File: config.mk
export PLATFORM = ihp-sg13g2
export DESIGN_NAME = freq_gate_counter
export DESIGN_NICKNAME = d
export VERILOG_FILES = /design/src/rtl/freq_pkg.sv /design/src/rtl/bcd_digit_counter.sv /design/src/rtl/freq_gate_counter.sv
export SDC_FILE = /design/constraint.sdc
export NUM_CORES = 1
export LEC_CHECK = 0
export ABC_AREA = 1
export BUFFER_PORTS_ARGS = -buffer_cell sg13g2_buf_1
export CORE_ASPECT_RATIO = 1.25
export CORE_MARGIN = 22
export CORE_UTILIZATION = 53
export DETAILED_ROUTE_END_ITERATION = 10
export HOLD_SLACK_MARGIN = 0.15
export PLACE_DENSITY = 0.77
export REMOVE_ABC_BUFFERS = 1
export SYNTH_ARGS = -nofsm -noshare
export SYNTH_HDL_FRONTEND = slang
export SYNTH_SLANG_ARGS = --single-unit
File: constraint.sdc
create_clock -name clk -period 1.4 [get_ports clk]
set_input_delay 0.28 -clock clk [delete_from_list [all_inputs] [get_ports clk]]
set_output_delay 0.28 -clock clk [all_outputs]
set_load 0.01 [all_outputs]
File: src/rtl/freq_pkg.sv
// Shared types and constants for the gated frequency counter.
package freq_pkg;

    typedef logic [3:0] bcd_digit_t;

    typedef enum logic {
        COUNT = 1'b0,
        LATCH = 1'b1
    } state_t;

    localparam bcd_digit_t BCD_MAX             = 4'd9;
    localparam int         DEFAULT_GATE_CYCLES = 100000000;
    localparam int         NUM_DIGITS          = 4;

endpackage

File: src/rtl/bcd_digit_counter.sv
// One BCD decade: counts 0-9 on inc, carry is combinational so a chain ripples in one cycle.
module bcd_digit_counter
    import freq_pkg::*;
(
    input  logic       clk,
    input  logic       reset,
    input  logic       clr,
    input  logic       inc,
    output bcd_digit_t digit,
    output logic       carry
);

    assign carry = inc && (digit == BCD_MAX);

    // NOTE: clocked state uses non-blocking assignments so every flop samples pre-edge values.
    always_ff @(posedge clk or negedge reset) begin
        if (!reset) begin
            digit <= '0;
        end else if (clr) begin
            digit <= '0;
        end else if (inc) begin
            digit <= carry ? '0 : digit + 4'd1;
        end
    end

endmodule

File: src/rtl/freq_gate_counter.sv
// Counts Infreq rising edges over a GATE_CYCLES window and publishes a saturating BCD result.
// Optional macro FREQ_HOLD_EN adds a hold input that freezes the published result.
module freq_gate_counter
    import freq_pkg::*;
#(
    parameter int GATE_CYCLES = DEFAULT_GATE_CYCLES,
    parameter int SYNC_STAGES = 2,
    parameter int DIGITS      = NUM_DIGITS
) (
    input  logic                clk,
    input  logic                reset,
    input  logic                Infreq,
`ifdef FREQ_HOLD_EN
    input  logic                hold,
`endif
    output logic [4*DIGITS-1:0] bcd,
    output logic                ovf,
    output logic                valid
);

    localparam int               CNT_W     = (GATE_CYCLES > 1) ? $clog2(GATE_CYCLES) : 1;
    localparam logic [CNT_W-1:0] GATE_LAST = CNT_W'(GATE_CYCLES - 1);

    logic [SYNC_STAGES-1:0] sync_ff;
    logic                   sync_d;
    logic                   rise;

    always_ff @(posedge clk or negedge reset) begin
        if (!reset) begin
            sync_ff <= '0;
            sync_d  <= 1'b0;
        end else begin
            sync_ff <= {sync_ff[SYNC_STAGES-2:0], Infreq};
            sync_d  <= sync_ff[SYNC_STAGES-1];
        end
    end

    assign rise = sync_ff[SYNC_STAGES-1] && !sync_d;

    state_t           state;
    state_t           state_nxt;
    logic [CNT_W-1:0] gate_cnt;
    logic             gate_done;
    logic             counting;
    logic             latching;
    logic             publish;

    assign gate_done = (gate_cnt == GATE_LAST);
    assign counting  = (state == COUNT);
    assign latching  = (state == LATCH);

`ifdef FREQ_HOLD_EN
    assign publish = latching && !hold;
`else
    assign publish = latching;
`endif

    always_ff @(posedge clk or negedge reset) begin
        if (!reset) begin
            state <= COUNT;
        end else begin
            state <= state_nxt;
        end
    end

    always_comb begin
        // NOTE: default assigned first so every path drives state_nxt and no latch is inferred.
        state_nxt = state;
        case (state)
            COUNT:   if (gate_done) state_nxt = LATCH;
            LATCH:   state_nxt = COUNT;
            default: state_nxt = COUNT;
        endcase
    end

    always_ff @(posedge clk or negedge reset) begin
        if (!reset) begin
            gate_cnt <= '0;
        end else if (latching) begin
            gate_cnt <= '0;
        end else begin
            gate_cnt <= gate_cnt + CNT_W'(1);
        end
    end

    bcd_digit_t          work [DIGITS];
    logic [DIGITS-1:0]   dig_inc;
    logic [DIGITS-1:0]   dig_carry;
    logic [DIGITS-1:0]   dig_max;
    logic [4*DIGITS-1:0] work_bcd;
    logic                all_max;
    logic                count_rise;
    logic                sat_hit;
    logic                ovf_w;

    assign count_rise = counting && rise;
    assign all_max    = &dig_max;

    // The LATCH cycle clears every decade, which is also where a rise is dropped.
    for (genvar i = 0; i < DIGITS; i++) begin : g_digit
        bcd_digit_counter u_digit (
            .clk   (clk),
            .reset (reset),
            .clr   (latching),
            .inc   (dig_inc[i]),
            .digit (work[i]),
            .carry (dig_carry[i])
        );

        assign dig_max[i]         = (work[i] == BCD_MAX);
        assign work_bcd[4*i +: 4] = work[i];

        if (i == 0) begin : g_lsd
            assign dig_inc[i] = count_rise && !all_max;
        end else begin : g_upper
            assign dig_inc[i] = dig_carry[i-1];
        end
    end

    // Saturation is normally caught before the chain; a carry out of the top decade means the same.
    assign sat_hit = (count_rise && all_max) || dig_carry[DIGITS-1];

    always_ff @(posedge clk or negedge reset) begin
        if (!reset) begin
            ovf_w <= 1'b0;
        end else if (latching) begin
            ovf_w <= 1'b0;
        end else if (sat_hit) begin
            ovf_w <= 1'b1;
        end
    end

    always_ff @(posedge clk or negedge reset) begin
        if (!reset) begin
            bcd   <= '0;
            ovf   <= 1'b0;
            valid <= 1'b0;
        end else begin
            valid <= publish;
            if (publish) begin
                bcd <= work_bcd;
                ovf <= ovf_w;
            end
        end
    end

endmodule

==> results of run 1 <==
[repair_timing]
item	4_1_cts	5_1_grt
hold buffers	1	0
pin swaps	2	5
setup endpoints to repair	5	24
gates resized for setup	3	16
setup buffers	2	6
endpoints found under the hold margin	1	0
[worst min-delay path by stage]
stage	to	slack, ps
finish	sync_ff[1]	190
global route	sync_ff[1]	190
CTS	sync_ff[1]	190
detailed placement	sync_ff[1]	180
global placement	sync_ff[1]	190
floorplan	sync_ff[1]	180
[power groups by stage]
stage               Combinational, uW  Clock, uW  Sequential [uW]
global placement                  128          0             2670
floorplan                        79.5          0             2670
detailed placement                133          0             2670
CTS                               137       1460             2650
global route                      155       1540             2650
finish                            139       1440             2650
[cell usage after synthesis (3+ instances only)]
cell type / instances
nor2_1: 53
xnor2_1: 4
nand3_1: 11
nand4_1: 5
nor3_1: 32
dfrbpq_1: 66
inv_1: 46
and3_1: 3
nor3_2: 3
nor2b_1: 3
o21ai_1: 11
nor4_1: 4
a21oi_1: 27
nand2_1: 23
buf_1: 8
[stage by stage]
step	util [%]	setup WS (ps)	TNS [ps]	std cells	total power, uW
floorplan	-	-193	-1150	300	2750
global placement	57.5	21.6	0	354	2800
detailed placement	57.5	-65.1	-119	354	2810
CTS	62.7	-33.2	-107	388	4250
global route	63.8	-146	-952	394	4350
finish	63.8	-10.4	-20.8	394	4220
[layer usage]
layer   GRT usage [%]  up-vias
Metal1              -     1224
Metal2           14.8      963
Metal3           8.25       18
Metal4              0        0
Metal5              0        -
[cell type report]
cell class                 count  area share (%)
clock buffer                  17            6.35
clock inverter                14            1.23
timing repair buffer          63            7.88
inverter                      46            4.12
sequential                    66            52.4
multi-input combinational    188            28.0
[logic make-up (layout without fill, tap and decap cells)]
| group | after synthesis | in the layout |
|---|---|---|
| compound gates | 39 | 39 |
| xor+xnor | 5 | 5 |
| buf+inv | 54 | 140 |
| flops | 66 | 66 |
| mux | 2 | 2 |
| simple gates | 142 | 142 |
[flip-flops by register name (all words and copies together), names as in the netlist]
register and flops:
gate_cnt 27, bcd 16, g_digit.u_digit.digit 16, sync_ff 2, latching 1, ovf 1
ovf_w 1, sync_d 1, valid 1
==> impl_metrics.env, run 1 <==
export IMPL_die_x_um=133
export IMPL_synthXorXnorAreaFrac_pct=1.39
export IMPL_multiInputGateArea_um2=1730
export IMPL_hold_start="sync_ff[0]"
export IMPL_wirelength_um=7680
export IMPL_violations="max-fanout violations, negative setup slack"
export IMPL_die_y_um=155
export IMPL_detail_route_antenna_nets=0
export IMPL_nets=385
export IMPL_wl_per_cell_um=19.5
export IMPL_rrSetupSlack_ps=-10
export IMPL_syn_mean_instance_area_um2=16.9
export IMPL_layout_commonest_cell="dfrbpq_1"
export IMPL_finalHoldViolCount=0
export IMPL_yosysWarnings=1
export IMPL_synth_compound_area_share_pct=6.89
export IMPL_internal_power_uw=3560
export IMPL_fillerInstances=470
export IMPL_worst_path_buf_inv=1
export IMPL_metal4WireLength_um=71
export IMPL_synth_main_ff_cell="dfrbpq_1"
export IMPL_cp_depth=10
export IMPL_peakVddDrop_uv=5280
export IMPL_io_buffers=20
export IMPL_crit_slowest_cell="nand4_1"
export IMPL_syn_to_final_growth_pct=18.4
export IMPL_crit_path_start_kind="flip-flop"
export IMPL_tapcell_inserted=0
export IMPL_dieArea_um2=20600
export IMPL_r2r_start="gate_cnt[2]"
export IMPL_drc_errors=0
export IMPL_initial_utilization_pct=53.9
export IMPL_viasPerCell=5.60
export IMPL_worstSkewPairLatency_ps=330
export IMPL_drt_pass1_iterations=4
export IMPL_fin_crit_sh_pct=101
export IMPL_powerDensity_nw_per_um2=684
export IMPL_htree_levels=4
export IMPL_clock_skew_ps=4.68
export IMPL_status="finished, violations left"
export IMPL_p_leak_uw=0.254
export IMPL_antenna_found_initial=0
export IMPL_netSwitchingPower_uw=660
export IMPL_setup_violations=2
export IMPL_path_common_cell="nor3_2"
export IMPL_cts_clk_slew_worst_paths_ps=30
export IMPL_critPathCapture="gate_cnt[26]"
export IMPL_rsz0062_at_grt="true"
export IMPL_cp_startpoint="gate_cnt[2]"
export IMPL_slowest_delay_ps=200
export IMPL_clock_fmax_mhz=709
export IMPL_yosysSeqAreaShare_pct=62.0
export IMPL_clkPwrFrac_pct=34.0
export IMPL_postSynthCellCount=308
export IMPL_path_cells="nand3_1 > nor3_2 > nand4_1 > nor3_2 > nand4_1 > buf_1 > nor3_2 > nand2_2 > nand2_1 > nor2b_2"
export IMPL_cap_viol_max_count=0
export IMPL_insertedDiodeCount=0
export IMPL_metal2_length_um=4560
export IMPL_holdPathStages=0
export IMPL_relSlewSlack_pct=90.9
export IMPL_final_min_clock_period_ps=1410
export IMPL_tritoncts="done"
export IMPL_drt_iter0_markers=91
export IMPL_final_layout_size_suffix_gt1_share_pct=11.7
export IMPL_worst_pin_slew_ps=228
export IMPL_slew_violations=0
export IMPL_final_cell_mix="dfrbpq_1 (65), inv_1 (58), buf_1 (54)"
export IMPL_core_um2=9680
export IMPL_synth_top_area_cell="dfrbpq_1"
export IMPL_cpLargestDelayFamily="simple AND/OR/NAND/NOR gates"
export IMPL_arrival_ps=1630
export IMPL_timing_rr_end="gate_cnt[26]"
export IMPL_grt_pass1_wl_um=12800
export IMPL_drv_fanout=1
export IMPL_route_metal3_wl_um=3050
export IMPL_pwr_share_seq_pct=62.7
export IMPL_synth_comb_area_leader="simple AND/OR/NAND/NOR gates"
export IMPL_grt_max_degree=17
export IMPL_sw_frac_of_total_pct=15.6
export IMPL_std_cell_rows=29
export IMPL_yosysUniqueCellTypes=22
export IMPL_fin_area_um2=6170
export IMPL_share_comb_of_total_power_pct=3.3
export IMPL_yosys_area_share_simple_pct=23.1
export IMPL_path_max_fanout=3
export IMPL_synth_area_leaders="dfrbpq_1 (62%), nor2_1 (7.4%), nor3_1 (5.6%)"
export IMPL_clockBufferDepth=2
export IMPL_synthMuxAreaShare_pct=0.696
export IMPL_place_area_um2=5560
export IMPL_io_pins=21
export IMPL_gp_congestion=0.496
export IMPL_fin_ws_ps=-10.4
export IMPL_routed_top_layer="Metal4"
export IMPL_grt_usage_pct=5.57
export IMPL_rr_worst_depth=10
export IMPL_hpwl_um=5510
export IMPL_synth_top_area_share_pct=62.0
export IMPL_critPathKind="reg -> reg"
export IMPL_grt_pass1_vias=2198
export IMPL_grt_ovfl_total=0
export IMPL_clockRootBuffer="buf_4"
export IMPL_syn_area_um2=5210
export IMPL_cts_buffers=17
export IMPL_cts_sinks=66
export IMPL_dr_total_vias=2205
export IMPL_hold_slack_ps=194
export IMPL_seq_area_um2=3240
export IMPL_hold_class="reg -> reg"
export IMPL_cp_required_ps=1620
export IMPL_ys_seq_elements=66
export IMPL_worst_setup_path_end_kind="flip-flop"
Power figures use the tool's default switching activity.
==> run 2: changes to the inputs <==
ABC_AREA = not set   (was 1)
==> impl_metrics.env, run 2 <==
export IMPL_synth_main_ff_cell="dfrbpq_1"
export IMPL_rrSetupSlack_ps=90
export IMPL_wl_per_cell_um=23.1
export IMPL_gp_congestion=0.490
export IMPL_worstSkewPairLatency_ps=330
export IMPL_relSlewSlack_pct=90.7
export IMPL_hold_start="sync_ff[0]"
export IMPL_fillerInstances=512
export IMPL_yosysWarnings=1
export IMPL_wirelength_um=8040
export IMPL_hpwl_um=6040
export IMPL_postCtsSetupBuffers=0
export IMPL_hold_class="reg -> reg"
export IMPL_fin_crit_sh_pct=93.5
export IMPL_path_max_fanout=8
export IMPL_cts_buffers=17
export IMPL_arrival_ps=1510
export IMPL_syn_mean_instance_area_um2=19.8
export IMPL_finalHoldViolCount=0
export IMPL_cap_viol_max_count=0
export IMPL_syn_to_final_growth_pct=13.7
export IMPL_seq_area_um2=3230
export IMPL_antenna_found_initial=0
export IMPL_holdPathStages=0
export IMPL_tapcell_inserted=0
export IMPL_io_buffers=20
export IMPL_die_y_um=158
export IMPL_drv_fanout=1
export IMPL_crit_path_start_kind="flip-flop"
export IMPL_critPathKind="reg -> reg"
export IMPL_grt_use_metal2_pct=15.7
export IMPL_status="finished, violations left"
export IMPL_worst_setup_path_end_kind="flip-flop"
export IMPL_slew_violations=0
export IMPL_clock_fmax_mhz=764
export IMPL_netlist_top_cells_count="dfrbpq_1 (66), nor2_1 (38), mux2_1 (20)"
export IMPL_hold_path_end="sync_ff[1]"
export IMPL_std_cell_rows=30
export IMPL_cts_clk_slew_worst_paths_ps=30
export IMPL_top_regs="gate_cnt x27, bcd x16, g_digit.u_digit.digit x16"
export IMPL_cts_sinks=66
export IMPL_dieArea_um2=21400
export IMPL_rsz0062_at_grt="false"
export IMPL_drt_iter0_markers=121
export IMPL_timing_rr_end="gate_cnt[22]"
export IMPL_grt_busiest_layer="Metal2"
export IMPL_tritoncts="done"
export IMPL_violations="max-fanout violations"
export IMPL_drt_pass1_iterations=4
export IMPL_core_um2=10300
export IMPL_dr_total_vias=2077
export IMPL_synth_top_area_share_pct=58.4
export IMPL_synth_area_leaders="dfrbpq_1 (58%), mux2_1 (6.6%), nor2_1 (5.0%)"
export IMPL_yosysUniqueCellTypes=27
export IMPL_clock_skew_ps=4.08
export IMPL_detail_route_antenna_nets=0
export IMPL_metal4_usage_pct=0
export IMPL_syn_area_um2=5530
export IMPL_yosysSeqAreaShare_pct=58.4
export IMPL_htree_levels=4
export IMPL_synth_top_area_cell="dfrbpq_1"
export IMPL_cp_required_ps=1600
export IMPL_multiInputGateArea_um2=2120
export IMPL_regMostFlops="gate_cnt"
export IMPL_clockRootBuffer="buf_4"
export IMPL_die_x_um=135
export IMPL_tns_ps=0
export IMPL_cts_resized=0
export IMPL_grt_pass1_wl_um=12900
export IMPL_powerDensity_nw_per_um2=692
export IMPL_use_metal3_pct=7.98
export IMPL_insertedDiodeCount=0
export IMPL_ys_seq_elements=66
export IMPL_yosysMostFrequentCell="dfrbpq_1"
export IMPL_nets=339
export IMPL_worst_pin_slew_ps=234
export IMPL_initial_utilization_pct=53.5
export IMPL_final_min_clock_period_ps=1310
export IMPL_layout_commonest_cell="dfrbpq_1"
export IMPL_drc_errors=0
export IMPL_grt_max_degree=17
export IMPL_p_leak_uw=0.289
export IMPL_fin_ws_ps=90.7
export IMPL_viasPerCell=5.97
export IMPL_final_layout_size_suffix_gt1_share_pct=8.33
export IMPL_grt_usage_pct=5.66
export IMPL_grt_pass1_vias=2141
export IMPL_dpl_worst_slack_ps=116
export IMPL_rr_worst_depth=6
export IMPL_final_cell_mix="dfrbpq_1 (66), buf_1 (42), nor2_1 (38)"
export IMPL_grt_ovfl_total=0
export IMPL_clockBufferDepth=2
export IMPL_r2r_start="gate_cnt[0]"
export IMPL_peakVddDrop_uv=7500
export IMPL_setup_violations=0
export IMPL_io_pins=21
export IMPL_largest_register_ffs=27
export IMPL_postSynthCellCount=280
export IMPL_postCtsHoldBufs=1
-- run 2: critical path, cell delays in order (launching register included) --
cell,delay (ps)
dfrbpq_1,230
and4_2,230
and4_2,230
buf_2,140
nand4_1,160
xor2_1,130
nor2_1,60
-- run 2: per-stage QoR --
| stage | cell area [um2] | hold slack [ps] | power [uW] | cells | utilization (%) |
|---|---|---|---|---|---|
| CTS | 6290 | 202 | 4380 | 348 | 60.8 |
| detailed placement | 5810 | 194 | 2950 | 316 | 56.2 |
| floorplan | 5400 | 184 | 2870 | 268 | - |
| global placement | 5810 | 186 | 2940 | 316 | 56.2 |
| global route | 6290 | 213 | 4490 | 348 | 60.8 |
| finish | 6290 | 203 | 4350 | 348 | 60.8 |
-- run 2: final cells by class --
class	instances	share of cell area (%)
multi-input cells	193	33.7
clock inverters	14	1.21
flip-flops and latches	66	51.4
repair buffers	49	6.75
clock buffers	17	6.23
inverters	9	0.779
-- run 2: worst max-delay path by stage --
stage / from / end / slack, ps / cells after the start
after global placement: gate_cnt[0] / gate_cnt[21] / 190 / 6
after global routing: gate_cnt[0] / gate_cnt[22] / 6 / 6
after detailed placement: gate_cnt[0] / gate_cnt[22] / 120 / 6
after CTS: gate_cnt[0] / gate_cnt[22] / 90 / 6
final: gate_cnt[0] / gate_cnt[22] / 90 / 6
after floorplan: latching / latching / 160 / 3
-- run 2: routing by layer --
metal | wire length [um] | part of all wire, %
Metal5 | 0 | 0
Metal3 | 3160 | 39
Metal4 | 98 | 1.2
Metal2 | 4780 | 60
-- run 2: power by group --
part	switching [uW]	internal, uW	total [uW]
sequential	72.7	2650	2720
combinational	98.2	102	201
clock	540	890	1430
-- run 2: cell families after synthesis --
logic type      after synthesis  share of synthesized area, %
mux                          20                          6.56
flops                        66                          58.4
compound gates               18                          3.05
xor+xnor                     30                          7.87
buf+inv                      21                          3.31
simple gates                125                          20.8
